**src/rtl/ptp_framer.sv**
```systemverilog
// ptp_framer
// Builds a fixed-layout PTP-over-UDP/IPv4/Ethernet frame as a stream of
// 32-bit words (byte 0 of each word in [31:24]). Only Sync (msgid 0) and
// Delay_Req (msgid 2) are framed. Any other msgid is dropped and flagged.
//
// Ports
//   clk, rst           clock, asynchronous active-high reset
//   req_valid/ready    request handshake; ready only while idle
//   req_msgid/seqid    PTP messageType and sequenceId
//   req_sec/ns         origin timestamp
//   req_err            one-cycle pulse when a request is dropped
//   ptp_data/valid     output word stream with backpressure from ptp_ready
//   ptp_sop/eop/mod    frame delimiters; mod = empty bytes in the eop word
//   tx_done            one-cycle pulse after the eop word is accepted
module ptp_framer #(
    parameter logic [31:0] PREFIX   = 32'h00000000,
    parameter logic [47:0] DST_MAC  = 48'h011B19000000,
    parameter logic [47:0] SRC_MAC  = 48'h000A35000001,
    parameter logic [31:0] SRC_IP   = 32'hC0A80102,
    parameter logic [31:0] DST_IP   = 32'hE0000181,
    parameter logic [7:0]  TTL      = 8'h40,
    parameter logic [63:0] CLOCK_ID = 64'h000A35FFFE000001,
    parameter logic [7:0]  DOMAIN   = 8'h00
) (
    input  logic        clk,
    input  logic        rst,
    input  logic        req_valid,
    output logic        req_ready,
    input  logic [3:0]  req_msgid,
    input  logic [15:0] req_seqid,
    input  logic [47:0] req_sec,
    input  logic [31:0] req_ns,
    output logic        req_err,
    output logic [31:0] ptp_data,
    output logic        ptp_valid,
    output logic        ptp_sop,
    output logic        ptp_eop,
    output logic [1:0]  ptp_mod,
    input  logic        ptp_ready,
    output logic        tx_done
);

    typedef enum logic [1:0] {IDLE, SUM, FOLD, SEND} state_t;

    state_t      state;
    state_t      state_next;
    logic        accept;
    logic        load_word;
    logic        msg_ok;
    logic        eop_accept;
    logic        is_sync;

    logic [3:0]  msgid_q;
    logic [15:0] seqid_q;
    logic [47:0] sec_q;
    logic [31:0] ns_q;
    logic [15:0] ip_id;
    logic [31:0] sum_q;
    logic [15:0] csum_q;
    logic [4:0]  idx;

    logic [31:0] hdr_sum;
    logic [16:0] fold1;
    logic [15:0] fold2;
    logic [31:0] word_data;
    logic [1:0]  word_mod;

    assign msg_ok     = (req_msgid == 4'd0) || (req_msgid == 4'd2);
    assign eop_accept = ptp_valid && ptp_ready && ptp_eop;
    assign is_sync    = (msgid_q == 4'd0);

    // The ten IPv4 header halfwords with the checksum field taken as zero.
    assign hdr_sum = 32'h00004500 + 32'h00000048 + {16'h0000, ip_id}
                   + 32'h00004000 + {16'h0000, TTL, 8'h11}
                   + {16'h0000, SRC_IP[31:16]} + {16'h0000, SRC_IP[15:0]}
                   + {16'h0000, DST_IP[31:16]} + {16'h0000, DST_IP[15:0]};

    // Two end-around carry folds are always enough for ten halfwords; the
    // second fold cannot carry out again.
    assign fold1 = {1'b0, sum_q[15:0]} + {1'b0, sum_q[31:16]};
    assign fold2 = fold1[15:0] + {15'h0000, fold1[16]};

    always_ff @(posedge clk or posedge rst) begin
        if (rst) begin
            state <= IDLE;
        end else begin
            state <= state_next;
        end
    end

    // A new word is loaded whenever the output register is empty or its
    // current (non-eop) word is being taken, which keeps valid gap-free.
    always_comb begin
        state_next = state;
        req_ready  = 1'b0;
        accept     = 1'b0;
        load_word  = 1'b0;
        case (state)
            IDLE: begin
                req_ready = 1'b1;
                if (req_valid) begin
                    accept = 1'b1;
                    if (msg_ok) begin
                        state_next = SUM;
                    end
                end
            end
            SUM:  state_next = FOLD;
            FOLD: state_next = SEND;
            SEND: begin
                load_word = !ptp_valid || (ptp_ready && !ptp_eop);
                if (eop_accept) begin
                    state_next = IDLE;
                end
            end
            default: state_next = IDLE;
        endcase
    end

    // Word contents by index; offsets follow the 90-byte frame layout
    // starting with the 4-byte stream prefix.
    always_comb begin
        word_data = 32'h00000000;
        word_mod  = 2'd0;
        case (idx)
            5'd0:  word_data = PREFIX;
            5'd1:  word_data = DST_MAC[47:16];
            5'd2:  word_data = {DST_MAC[15:0], SRC_MAC[47:32]};
            5'd3:  word_data = SRC_MAC[31:0];
            5'd4:  word_data = {16'h0800, 16'h4500};
            5'd5:  word_data = {16'h0048, ip_id};
            5'd6:  word_data = {16'h4000, TTL, 8'h11};
            5'd7:  word_data = {csum_q, SRC_IP[31:16]};
            5'd8:  word_data = {SRC_IP[15:0], DST_IP[31:16]};
            5'd9:  word_data = {DST_IP[15:0], 16'h013F};
            5'd10: word_data = {16'h013F, 16'h0034};
            5'd11: word_data = {16'h0000, 4'h0, msgid_q, 8'h02};
            5'd12: word_data = {16'h002C, DOMAIN, 8'h00};
            5'd13: word_data = {(is_sync ? 16'h0200 : 16'h0000), 16'h0000};
            5'd16: word_data = {16'h0000, CLOCK_ID[63:48]};
            5'd17: word_data = CLOCK_ID[47:16];
            5'd18: word_data = {CLOCK_ID[15:0], 16'h0001};
            5'd19: word_data = {seqid_q, (is_sync ? 8'h00 : 8'h05),
                                (is_sync ? 8'h00 : 8'h7F)};
            5'd20: word_data = sec_q[47:16];
            5'd21: word_data = {sec_q[15:0], ns_q[31:16]};
            5'd22: begin
                word_data = {ns_q[15:0], 16'h0000};
                word_mod  = 2'd2;
            end
            default: word_data = 32'h00000000;
        endcase
    end

    always_ff @(posedge clk or posedge rst) begin
        if (rst) begin
            req_err   <= 1'b0;
            tx_done   <= 1'b0;
            msgid_q   <= 4'd0;
            seqid_q   <= 16'h0000;
            sec_q     <= 48'h0;
            ns_q      <= 32'h0;
            ip_id     <= 16'h0000;
            sum_q     <= 32'h0;
            csum_q    <= 16'h0000;
            idx       <= 5'd0;
            ptp_data  <= 32'h0;
            ptp_valid <= 1'b0;
            ptp_sop   <= 1'b0;
            ptp_eop   <= 1'b0;
            ptp_mod   <= 2'd0;
        end else begin
            req_err <= accept && !msg_ok;
            tx_done <= eop_accept;
            if (accept) begin
                msgid_q <= req_msgid;
                seqid_q <= req_seqid;
                sec_q   <= req_sec;
                ns_q    <= req_ns;
            end
            if (state == SUM) begin
                sum_q <= hdr_sum;
            end
            if (state == FOLD) begin
                csum_q <= ~fold2;
                idx    <= 5'd0;
            end
            if (load_word) begin
                ptp_data  <= word_data;
                ptp_valid <= 1'b1;
                ptp_sop   <= (idx == 5'd0);
                ptp_eop   <= (idx == 5'd22);
                ptp_mod   <= word_mod;
                idx       <= idx + 5'd1;
            end else if (eop_accept) begin
                ptp_data  <= 32'h0;
                ptp_valid <= 1'b0;
                ptp_sop   <= 1'b0;
                ptp_eop   <= 1'b0;
                ptp_mod   <= 2'd0;
                ip_id     <= ip_id + 16'h0001;
            end
        end
    end

endmodule
```
**config.mk**
```make
export PLATFORM = asap7
export DESIGN_NAME = ptp_framer
export DESIGN_NICKNAME = d
export VERILOG_FILES = /design/src/rtl/ptp_framer.sv
export SDC_FILE = /design/constraint.sdc
export NUM_CORES = 1
export LEC_CHECK = 0
export BUFFER_PORTS_ARGS = -buffer_cell BUFx4_ASAP7_75t_R
export CELL_PAD_IN_SITES_DETAIL_PLACEMENT = 0
export CELL_PAD_IN_SITES_GLOBAL_PLACEMENT = 2
export CORE_UTILIZATION = 44
export CORNER = BC
export DETAILED_ROUTE_END_ITERATION = 10
export PLACE_DENSITY = 0.86
export SLEW_MARGIN = 20
export SYNTH_ARGS = -nofsm -noshare
export SYNTH_HDL_FRONTEND = slang
export SYNTH_SLANG_ARGS = --single-unit
```
**constraint.sdc**
```tcl
# times in ps, capacitances in fF
create_clock -name clk -period 705 [get_ports clk]
set_input_delay 70.5 -clock clk [delete_from_list [all_inputs] [get_ports clk]]
set_output_delay 70.5 -clock clk [all_outputs]
set_load 1 [all_outputs]
```
==> metrics.txt, run 1 <==
Slew @ Worst Pin 226 ps; global-route wire length before repair approximately 5.6 mm; TritonRoute pass-1 iters 4; Setup TNS 0 ps; power per cell area 10,400 nW/um2; Vias around 11,000; CTS hold repair buffers 0; core box area 339 um2; Initial Utilization 44.5%; Max FO, Critical Path 30; Avg WL per Cell 2.70 um; FF-to-FF path depth 5; clk slew on worst S/H paths 14 ps; Detailed Route WL 3.81 mm; worst min-delay path category in2async; DRT iter0 DRCs about 370; post-synth top area share ~49%; FMAX around 2500 MHz; combinational fraction of design power ~37%; count leader, synth DFFASRHQNx1; clk_skew 5.16 ps; peak supply drop roughly 0.0024 V; grt ovf 0; post-synthesis sequential area ratio approximately half; HPWL Detailed between 2 and 3 mm; leak pwr 90.0 nW; vias in the first global route between 9,000 and 10,000; Post-synth ARST share 100%; largest net degree at the start of global routing 89; Mapped Area about 150 um2; CTS Sinks slightly below 200; #FFs+latches synth around 190; Critical Path AT 455 ps; Core Util, Final a little over half; reg2reg end ptp_data[19]; die height 20.5 um; critical path class reg2reg; top cells by count, synth DFFASRHQNx1 (194), NAND2x1 (149), OA21x2 (149), BUFx2 (71), INVx1 (67); Sw Pwr between 0.0006 and 0.0007 W; Hold Fails Final Rpt 0; worst reg2reg startpoint idx[1]; cell internal pwr around 0.0012 W; clock tree buffer depth 2; number of H-tree levels 4; setup bufs post-CTS 0; main flop type after synthesis DFFASRHQNx1; CTS tree built; r2r setup slk ~300 ps; fill count around 1,800; Sw Ratio between 30% and 40%; total die area ~420 um2; CTS resizes 0; Rows roughly 70; final period utilization a little under three fifths; routability cong. ~0.59; Unique masters post-synth 38; # setup viols final 0; RSZ-0062 raised after global routing no; total track usage between 10% and 20%; syn avg cell area 0.153 um2; worst skew pair latency around 66 ps; minimum period implied by the final worst setup slack around 400 ps; CTS buffer count 17; cell count after placement between 1,000 and 1,500; Max Cap Viol 0; crit end category register; IO buf count about 140; I/O Pins 144; WHS slightly below 20 ps; Syn Inst Count between 900 and 1,000; DRC viols 0; Slew Viols, Final 0; Die Wd approximately 21 um; P&R area growth vs syn 18.5%; synth warn 1; Antenna Nets Post-Route 0; status finished, final reports clean; share of layout cells above drive strength 1 between 30% and 40%; post-synth top area cell DFFASRHQNx1; max_slew headroom 29.3%; layout net count between 1,000 and 1,500; antenna diode count 0; synth top area cells DFFASRHQNx1 (49%), OA21x2 (10%), NAND2x1 (8.6%), BUFx2 (3.4%), OAI22x1 (2.6%); clock share of power between 10% and 20%; startpoint types register; clock root cell BUFx4; Sequential Power Share 43.6%; vias per inst between 7 and 8; Critical Path RT 756 ps; Non-Filler Instances about 1,400
-- critical path, stage by stage, from the launching register on --
cell and delay, ps:
DFFASRHQNx1 113, INVx1 60, OR5x1 120, OA222x2 53
AO32x1 21, INVx1 8
-- metal layers --
metal | routed length (um) | track usage, % | up-vias
M1 | - | - | 3765
M2 | 1470 | 26.5 | 6115
M3 | 1840 | 20.8 | 732
M4 | 376 | 3.32 | 135
M5 | 121 | 2.88 | 4
M6 | 1 | 0 | 0
M7 | 0 | 0 | -
-- worst max path at each step --
stage | startpoint | to | slack (ps) | cells after the start
floorplan | rst | csum_q[0] | 268 | 1
finish | idx[1] | ptp_data[19] | 301 | 5
global placement | idx[1] | ptp_data[23] | 315 | 5
CTS | idx[1] | ptp_data[7] | 309 | 5
detailed placement | idx[1] | ptp_data[23] | 309 | 5
global route | idx[1] | ptp_data[19] | 290 | 5
-- through the flow --
stage / worst slack (ps) / power, W / cell area [um2]
after floorplan: 268 / 0.00136 / 159
after global routing: 290 / 0.00191 / 179
after detailed placement: 309 / 0.00151 / 172
final: 301 / 0.00186 / 179
after CTS: 309 / 0.00186 / 179
after global placement: 315 / 0.00151 / 172
-- cells by family (layout without fill, tap and decap cells) --
logic type	after synthesis	in the layout	synth area share, %
flip-flops	194	194	48.7
AO/OA/AOI/OAI	316	316	23.8
AND/OR/NAND/NOR	290	290	17.4
XOR/XNOR	33	33	3.51
buffers and inverters	152	245	6.37
other	2	195	0.0579
adder cells (fa/ha/maj)	1	1	0.135
-- final cells by class --
type | instances | area [um2] | area share (%)
flip-flops and latches | 194 | 73.5 | 41.1
multi-input cells | 640 | 67.9 | 37.9
repair buffers | 146 | 15.0 | 8.39
tie cells | 195 | 8.53 | 4.77
well taps | 136 | 3.97 | 2.22
clock buffers | 19 | 3.83 | 2.14
clock inverters | 13 | 3.22 | 1.80
inverters | 67 | 2.96 | 1.65
-- state kept, by name, indices dropped and copies added (netlist names) --
register and count:
ip_id 16, ns_q 32, ptp_valid 1, idx 5
sum_q 18, state 2, sec_q 48, ptp_mod 1
ptp_data 32, seqid_q 16, ptp_sop 1, req_err 1
tx_done 1, csum_q 16, msgid_q 4
-- cell usage in the layout (no fill, tap or decap), types with 3 or more instances in the layout --
cell type / count
DFFASRHQNx1: 194
TIEHIx1: 194
OA21x2: 149
NAND2x1: 148
BUFx4: 143
INVx1: 66
AO21x1: 36
OR3x1: 27
OAI22x1: 27
AND2x2: 26
OAI21x1: 24
OR4x1: 21
OA211x2: 20
XNOR2x2: 19
AND3x1: 18
OA22x2: 18
NOR2x1: 16
BUFx10: 16
AO32x1: 13
XOR2x2: 13
OR5x1: 11
AOI21x1: 9
OR2x2: 8
AND4x1: 8
AO221x1: 7
OA222x2: 6
CKINVDCx6p67: 6
OR3x4: 4
AO222x2: 3
INVx5: 3
BUFx6f: 3
-- power groups by stage --
stage	sequential, W	clock (W)	combinational, W
5_1_grt	0.000820	0.000368	0.000723
3_5_place_dp	0.000817	0	0.000690
3_3_place_gp	0.000820	0	0.000687
2_1_floorplan	0.000739	0	0.000622
4_1_cts	0.000808	0.000357	0.000692
6_report	0.000810	0.000353	0.000695
Note: power is estimated with default switching activity, not from simulation.
==> inputs of run 2 (changes only) <==
- CORE_UTILIZATION: 44 -> 41
- PLACE_DENSITY: 0.86 -> 0.81
- clock period: 705 -> 400 ps (I/O delays scaled with it)
==> run 2 against run 1 <==
Net effect: global-route usage shrank 0.21 points; largest cell class unchanged; core utilization is 1.3 points lower; flip-flop and latch count unchanged.
==> metrics.txt, run 2 (same netlist as run 1, synthesis figures left out) <==
status finished, final reports clean; IO buf count 142 (unchanged); crit end category register; # setup viols final 0 (unchanged); RSZ-0062 raised after global routing no; number of H-tree levels 4 (unchanged); CTS buffer count 17 (unchanged); layout net count 1,480 (+8.3%); I/O Pins 144 (unchanged); fill count 1,935 (+5.3%); largest net degree at the start of global routing 84 (-5.6%); Critical Path AT 357 ps (-98 ps); Avg WL per Cell 2.61 um (-3.3%); clock tree buffer depth 2 (unchanged); Die Wd 21.2 um (+3.2%); HPWL Detailed 2.94 mm (+6.2%); power per cell area 17,700 nW/um2 (+71%); reg2reg end ptp_data[23]; leading registers by flop count sec_q x48, ns_q x32, ptp_data x32; clk slew on worst S/H paths 16 ps (+2 ps); Slew @ Worst Pin 219 ps (-7.66 ps); total die area 449 um2 (+6.6%); r2r setup slk 91 ps (-210 ps); worst skew pair latency 66 ps (about the same); register area 73.5 um2 (unchanged); vias per inst 7.38 (-3.2%); Initial Utilization 41.8% (-2.7 points); Largest Register sec_q; critical path class reg2reg; Hold Fails Final Rpt 0 (unchanged); clk_skew 4.80 ps (-0.364 ps); area post-placement 173 um2 (+0.72%); DRT iter0 DRCs 280 (-24%); Detailed Route WL 3.99 mm (+4.8%); worst min-delay path category in2async; antenna diode count 0 (unchanged); CTS tree built; multi-input logic area 67.9 um2 (unchanged); clock root cell BUFx4; leak pwr 95.8 nW (+6.4%); commonest cells after routing, fill and taps aside DFFASRHQNx1 (194), TIEHIx1 (194), OA21x2 (149); Max FO, Critical Path 18 (-40%); Max Cap Viol 0 (unchanged); Largest register FFs 48 (unchanged); Rows 70 (+2.9%); core box area 361 um2 (+6.6%); worst reg2reg startpoint idx[4]; startpoint types register; peak supply drop 0.00477 V (+100%); global-route wire length before repair 5.90 mm (+4.9%); Setup crit start idx[4]; TritonRoute pass-1 iters 4 (unchanged); routability cong. 0.599 (+1.6%); P&R area growth vs syn 23.1%; final period utilization 77.2% (+20 points); Slew Viols, Final 0 (unchanged); final instance area 186 um2 (+3.9%); vias in the first global route 9,889 (+3.9%); Critical Path RT 448 ps (-307 ps); Setup TNS 0 ps (unchanged); die height 21.2 um (+3.2%); FMAX 3240 MHz (+31%); FF-to-FF path depth 5 (unchanged); total track usage 10.7% (-0.21 points); Vias 11,278 (+4.9%); Antenna Nets Post-Route 0 (unchanged); max_slew headroom 31.7% (+2.4 points); DRC viols 0 (unchanged); minimum period implied by the final worst setup slack 309 ps (-95.4 ps); share of layout cells above drive strength 1 40.6% (+5.3 points); grt ovf 0 (unchanged); CTS Sinks 194 (unchanged); CTS resizes 0 (unchanged)
## run 2: per-layer routing
metal | global-route usage [%] | wire length (um) | part of all wire, %
M3 | 20.2 | 1890 | 47
M4 | 2.16 | 325 | 8.1
M7 | 0 | 0 | 0
M2 | 27.0 | 1640 | 41
M5 | 3.05 | 135 | 3.4
M6 | 0 | 0 | 0
## run 2: metrics by stage
step | std cells | worst slack [ps] | hold slack [ps] | util [%] | total power (W)
4_1_cts | 1527 | 102 | 0.664 | 51.4 | 0.00330
2_1_floorplan | 1181 | 157 | 37.4 | - | 0.00239
6_report | 1528 | 91.1 | 2.73 | 51.5 | 0.00330
3_5_place_dp | 1394 | 105 | 40.3 | 47.9 | 0.00267
5_1_grt | 1528 | 89.0 | 0.508 | 51.5 | 0.00339
3_3_place_gp | 1394 | 111 | 40.2 | 47.9 | 0.00267
## run 2: what timing repair did
item	in CTS	in global routing
hold buffers	101	1
setup buffers	0	0
hold endpoints to repair	115	1
## run 2: cell type report
cell class | count | area share, %
clock buffers | 27 | 2.66
clock inverters | 5 | 0.243
inverters | 67 | 1.60
multi-input cells | 640 | 36.5
flip-flops and latches | 194 | 39.6
well taps | 140 | 2.20
tie cells | 195 | 4.59
repair buffers | 260 | 12.7
## run 2: critical path: stages (launching register included)
cell and delay (ps):
DFFASRHQNx1 65, INVx1 55, OR5x1 87, OA22x2 34, OA211x2 27, OAI22x1 10
## run 2: where the power goes
part / internal, W / total [W] / switching [W]
Clock: 0.000346 / 0.000613 / 0.000267
Combinational: 0.000753 / 0.00131 / 0.000557
Sequential: 0.00108 / 0.00137 / 0.000293
## run 2: worst max path at each step
stage	depth (start not counted)	endpoint	slack (ps)
global placement	5	ptp_data[23]	111
floorplan	8	csum_q[14]	157
global route	5	ptp_data[23]	89
finish	5	ptp_data[23]	91
detailed placement	5	ptp_data[23]	105
CTS	5	ptp_data[23]	102
==> inputs of run 3 (changes only) <==
- CORE_UTILIZATION: 41 -> 37
- PLACE_DENSITY: 0.81 -> 0.77
- clock period: 400 -> 248 ps (I/O delays scaled with it)
==> run 3 against run 2 <==
Net effect: first-iteration DRC count increased by 25%; the run now ends with negative setup slack unresolved; sequential power increased by 55%; maximum frequency increased by 19%; setup slack got worse by 100 ps; critical endpoint is now sec_q[1]; flip-flop and latch count unchanged; clock-buffer cell count decreased by 6.
==> metrics.txt, run 3 (same netlist as run 1, synthesis figures left out) <==
Critical Path RT 299 ps (-150 ps); critical path class reg2reg; Rows 74 (+5.7%); Slew Viols, Final 0 (unchanged); M4 global-route usage 2.69% (+0.53 points); Critical Path AT 311 ps (-47 ps); DRC viols 0 (unchanged); post-route setup slack -11.9 ps (-103 ps); clk_skew 5.19 ps (+0.391 ps); # setup viols final 15 (+15); CP Cell Sequence AND2x2 > NAND2x2 > BUFx24 > NAND2x1 > OA21x2 > BUFx2; M2 Usage GRT 23.6% (-3.4 points); multi-input logic area 67.9 um2 (unchanged); global-route wire length before repair 6.02 mm (+2.0%); Hold Fails Final Rpt 0 (unchanged); commonest cells after routing, fill and taps aside BUFx2 (280), DFFASRHQNx1 (194), TIEHIx1 (194); status finished with violations; largest net degree at the start of global routing 90 (+7.1%); failing checks negative setup slack; DRT iter0 DRCs 351 (+25%); max incr delay on CP 61 ps (-26 ps); minimum period implied by the final worst setup slack 260 ps (-49.0 ps); Most Crowded Layer GR M2; Initial Utilization 37.5% (-4.3 points); Core Util, Final 50.6% (-0.89 points); register area 73.5 um2 (unchanged); IO buf count 142 (unchanged); FMAX 3850 MHz (+19%); TritonRoute pass-1 iters 4 (unchanged); Slew @ Worst Pin 142 ps (-76.2 ps); power per cell area 26,700 nW/um2 (+51%); Critical Path Stages 6 (+1); antenna diode count 0 (unchanged); Max Cap Viol 0 (unchanged); CTS Sinks 194 (unchanged); total die area 493 um2 (+9.8%); final period utilization 105% (+28 points); Detailed Route WL 4.04 mm (+1.3%); Sequential Power Share 39.1% (-2.6 points); leak pwr 111 nW (+16%); peak supply drop 0.00785 V (+65%); die height 22.2 um (+4.8%); hold path cells 4; r2r setup slk -12 ps (-103 ps); max_slew headroom 55.5% (+24 points); combinational fraction of design power 44.7% (+5.0 points); total track usage 9.98% (-0.67 points); CP max stage cell DFFASRHQNx1; share of layout cells above drive strength 1 48.8% (+8.3 points); reg2reg end sec_q[1]; Antenna Nets Post-Route 0 (unchanged); final instance area 204 um2 (+9.5%); CTS buffer count 17 (unchanged); vias in the first global route 10,945 (+11%); layout net count 1,707 (+15%); routability cong. 0.589 (-1.6%); area post-placement 179 um2 (+3.2%); FF-to-FF path depth 6 (+1); P&R area growth vs syn 34.7%; cell internal pwr 0.00359 W (+65%); I/O Pins 144 (unchanged); worst skew pair latency 65 ps (about the same); GR Util M3 20.3% (+0.064 points); worst hold endpoint sec_q[41]; Max FO, Critical Path 89 (+71); leading registers by flop count sec_q x48, ns_q x32, ptp_data x32; crit end category register; vias per inst 6.85 (-7.2%); clock tree buffer depth 2 (unchanged); pre-CTS setup slack 5.47 ps (-99.9 ps); worst reg2reg startpoint state[0]; RSZ-0062 raised after global routing no; grt ovf 0 (unchanged); Sw Pwr 0.00184 W (+65%); Avg WL per Cell 2.30 um (-12%); Vias 12,051 (+6.9%); Die Wd 22.2 um (+4.8%); clock root cell BUFx4; worst min-delay path category in2reg; clock share of power 16.2% (-2.4 points); clk slew on worst S/H paths 15 ps (about the same); core box area 402 um2 (+11%); CTS resizes 0 (unchanged); HPWL Detailed 2.97 mm (+0.79%); Largest Register sec_q; CTS tree built; CP top delay family simple AND/OR/NAND/NOR gates; commonest non-fill, non-tap cell in the layout BUFx2; Sw Ratio 33.9% (about the same); HP Start req_sec[41]; fill count 2,132 (+10%); number of H-tree levels 4 (unchanged); startpoint types register; CP Buf/Inv Count 2 (+1); Largest register FFs 48 (unchanged)
[run 3: cell types whose count changed in the layout (fill, tap and decap cells not counted), sizes merged]
cell  delta
INV      +3
BUF    +221
[run 3: repair_timing]
item                       4_1_cts  5_1_grt
setup buffers                    0        3
setup endpoints to repair        0        3
hold endpoints to repair       165       20
hold buffers                   257       20
[run 3: how the worst max path moves through the flow]
stage / startpoint / endpoint / slack (ps)
final: state[0] / sec_q[1] / -12
after global routing: sum_q[16] / csum_q[11] / 0.3
after CTS: sum_q[16] / csum_q[11] / 0.7
after detailed placement: sum_q[16] / csum_q[11] / 5
after global placement: sum_q[16] / csum_q[12] / 6
after floorplan: sum_q[0] / csum_q[14] / 5
[run 3: per-layer routing]
layer | vias up | wire length, um | part of all wire (%)
M2 | 6857 | 1580 | 39
M7 | - | 0 | 0
M4 | 119 | 306 | 7.6
M3 | 630 | 2030 | 50
M6 | 0 | 0 | 0
M1 | 4445 | - | -
M5 | 0 | 116 | 2.9
[run 3: power groups by stage]
stage                     combinational (W)  clock (W)  sequential [W]
final                               0.00243   0.000879         0.00213
after floorplan                     0.00177          0         0.00209
after global placement              0.00221          0         0.00216
after global routing                0.00253   0.000919         0.00215
after CTS                           0.00241   0.000889         0.00213
after detailed placement            0.00222          0         0.00216
[run 3: layout make-up]
class                   instances  area share (%)
clock buffers                  21            1.88
inverters                      67            1.46
clock inverters                 8           0.337
tie cells                     195            4.19
repair buffers                487            20.5
multi-input cells             640            33.3
well taps                     148            2.12
flip-flops and latches        194            36.1
[run 3: stage by stage]
step | power, W | hold slack [ps] | instances | setup TNS, ps
after global placement | 0.00437 | 39.1 | 1451 | 0
after floorplan | 0.00385 | 29.7 | 1181 | 0
after detailed placement | 0.00437 | 39.7 | 1451 | 0
after global routing | 0.00560 | 0.0557 | 1760 | 0
after CTS | 0.00543 | 0.000867 | 1737 | 0
final | 0.00544 | 3.84 | 1760 | -102
[run 3: worst min-delay path, cell delays in order]
cell	delay (ps)
BUFx2	10
BUFx4	17
BUFx2	13
OA21x2	16
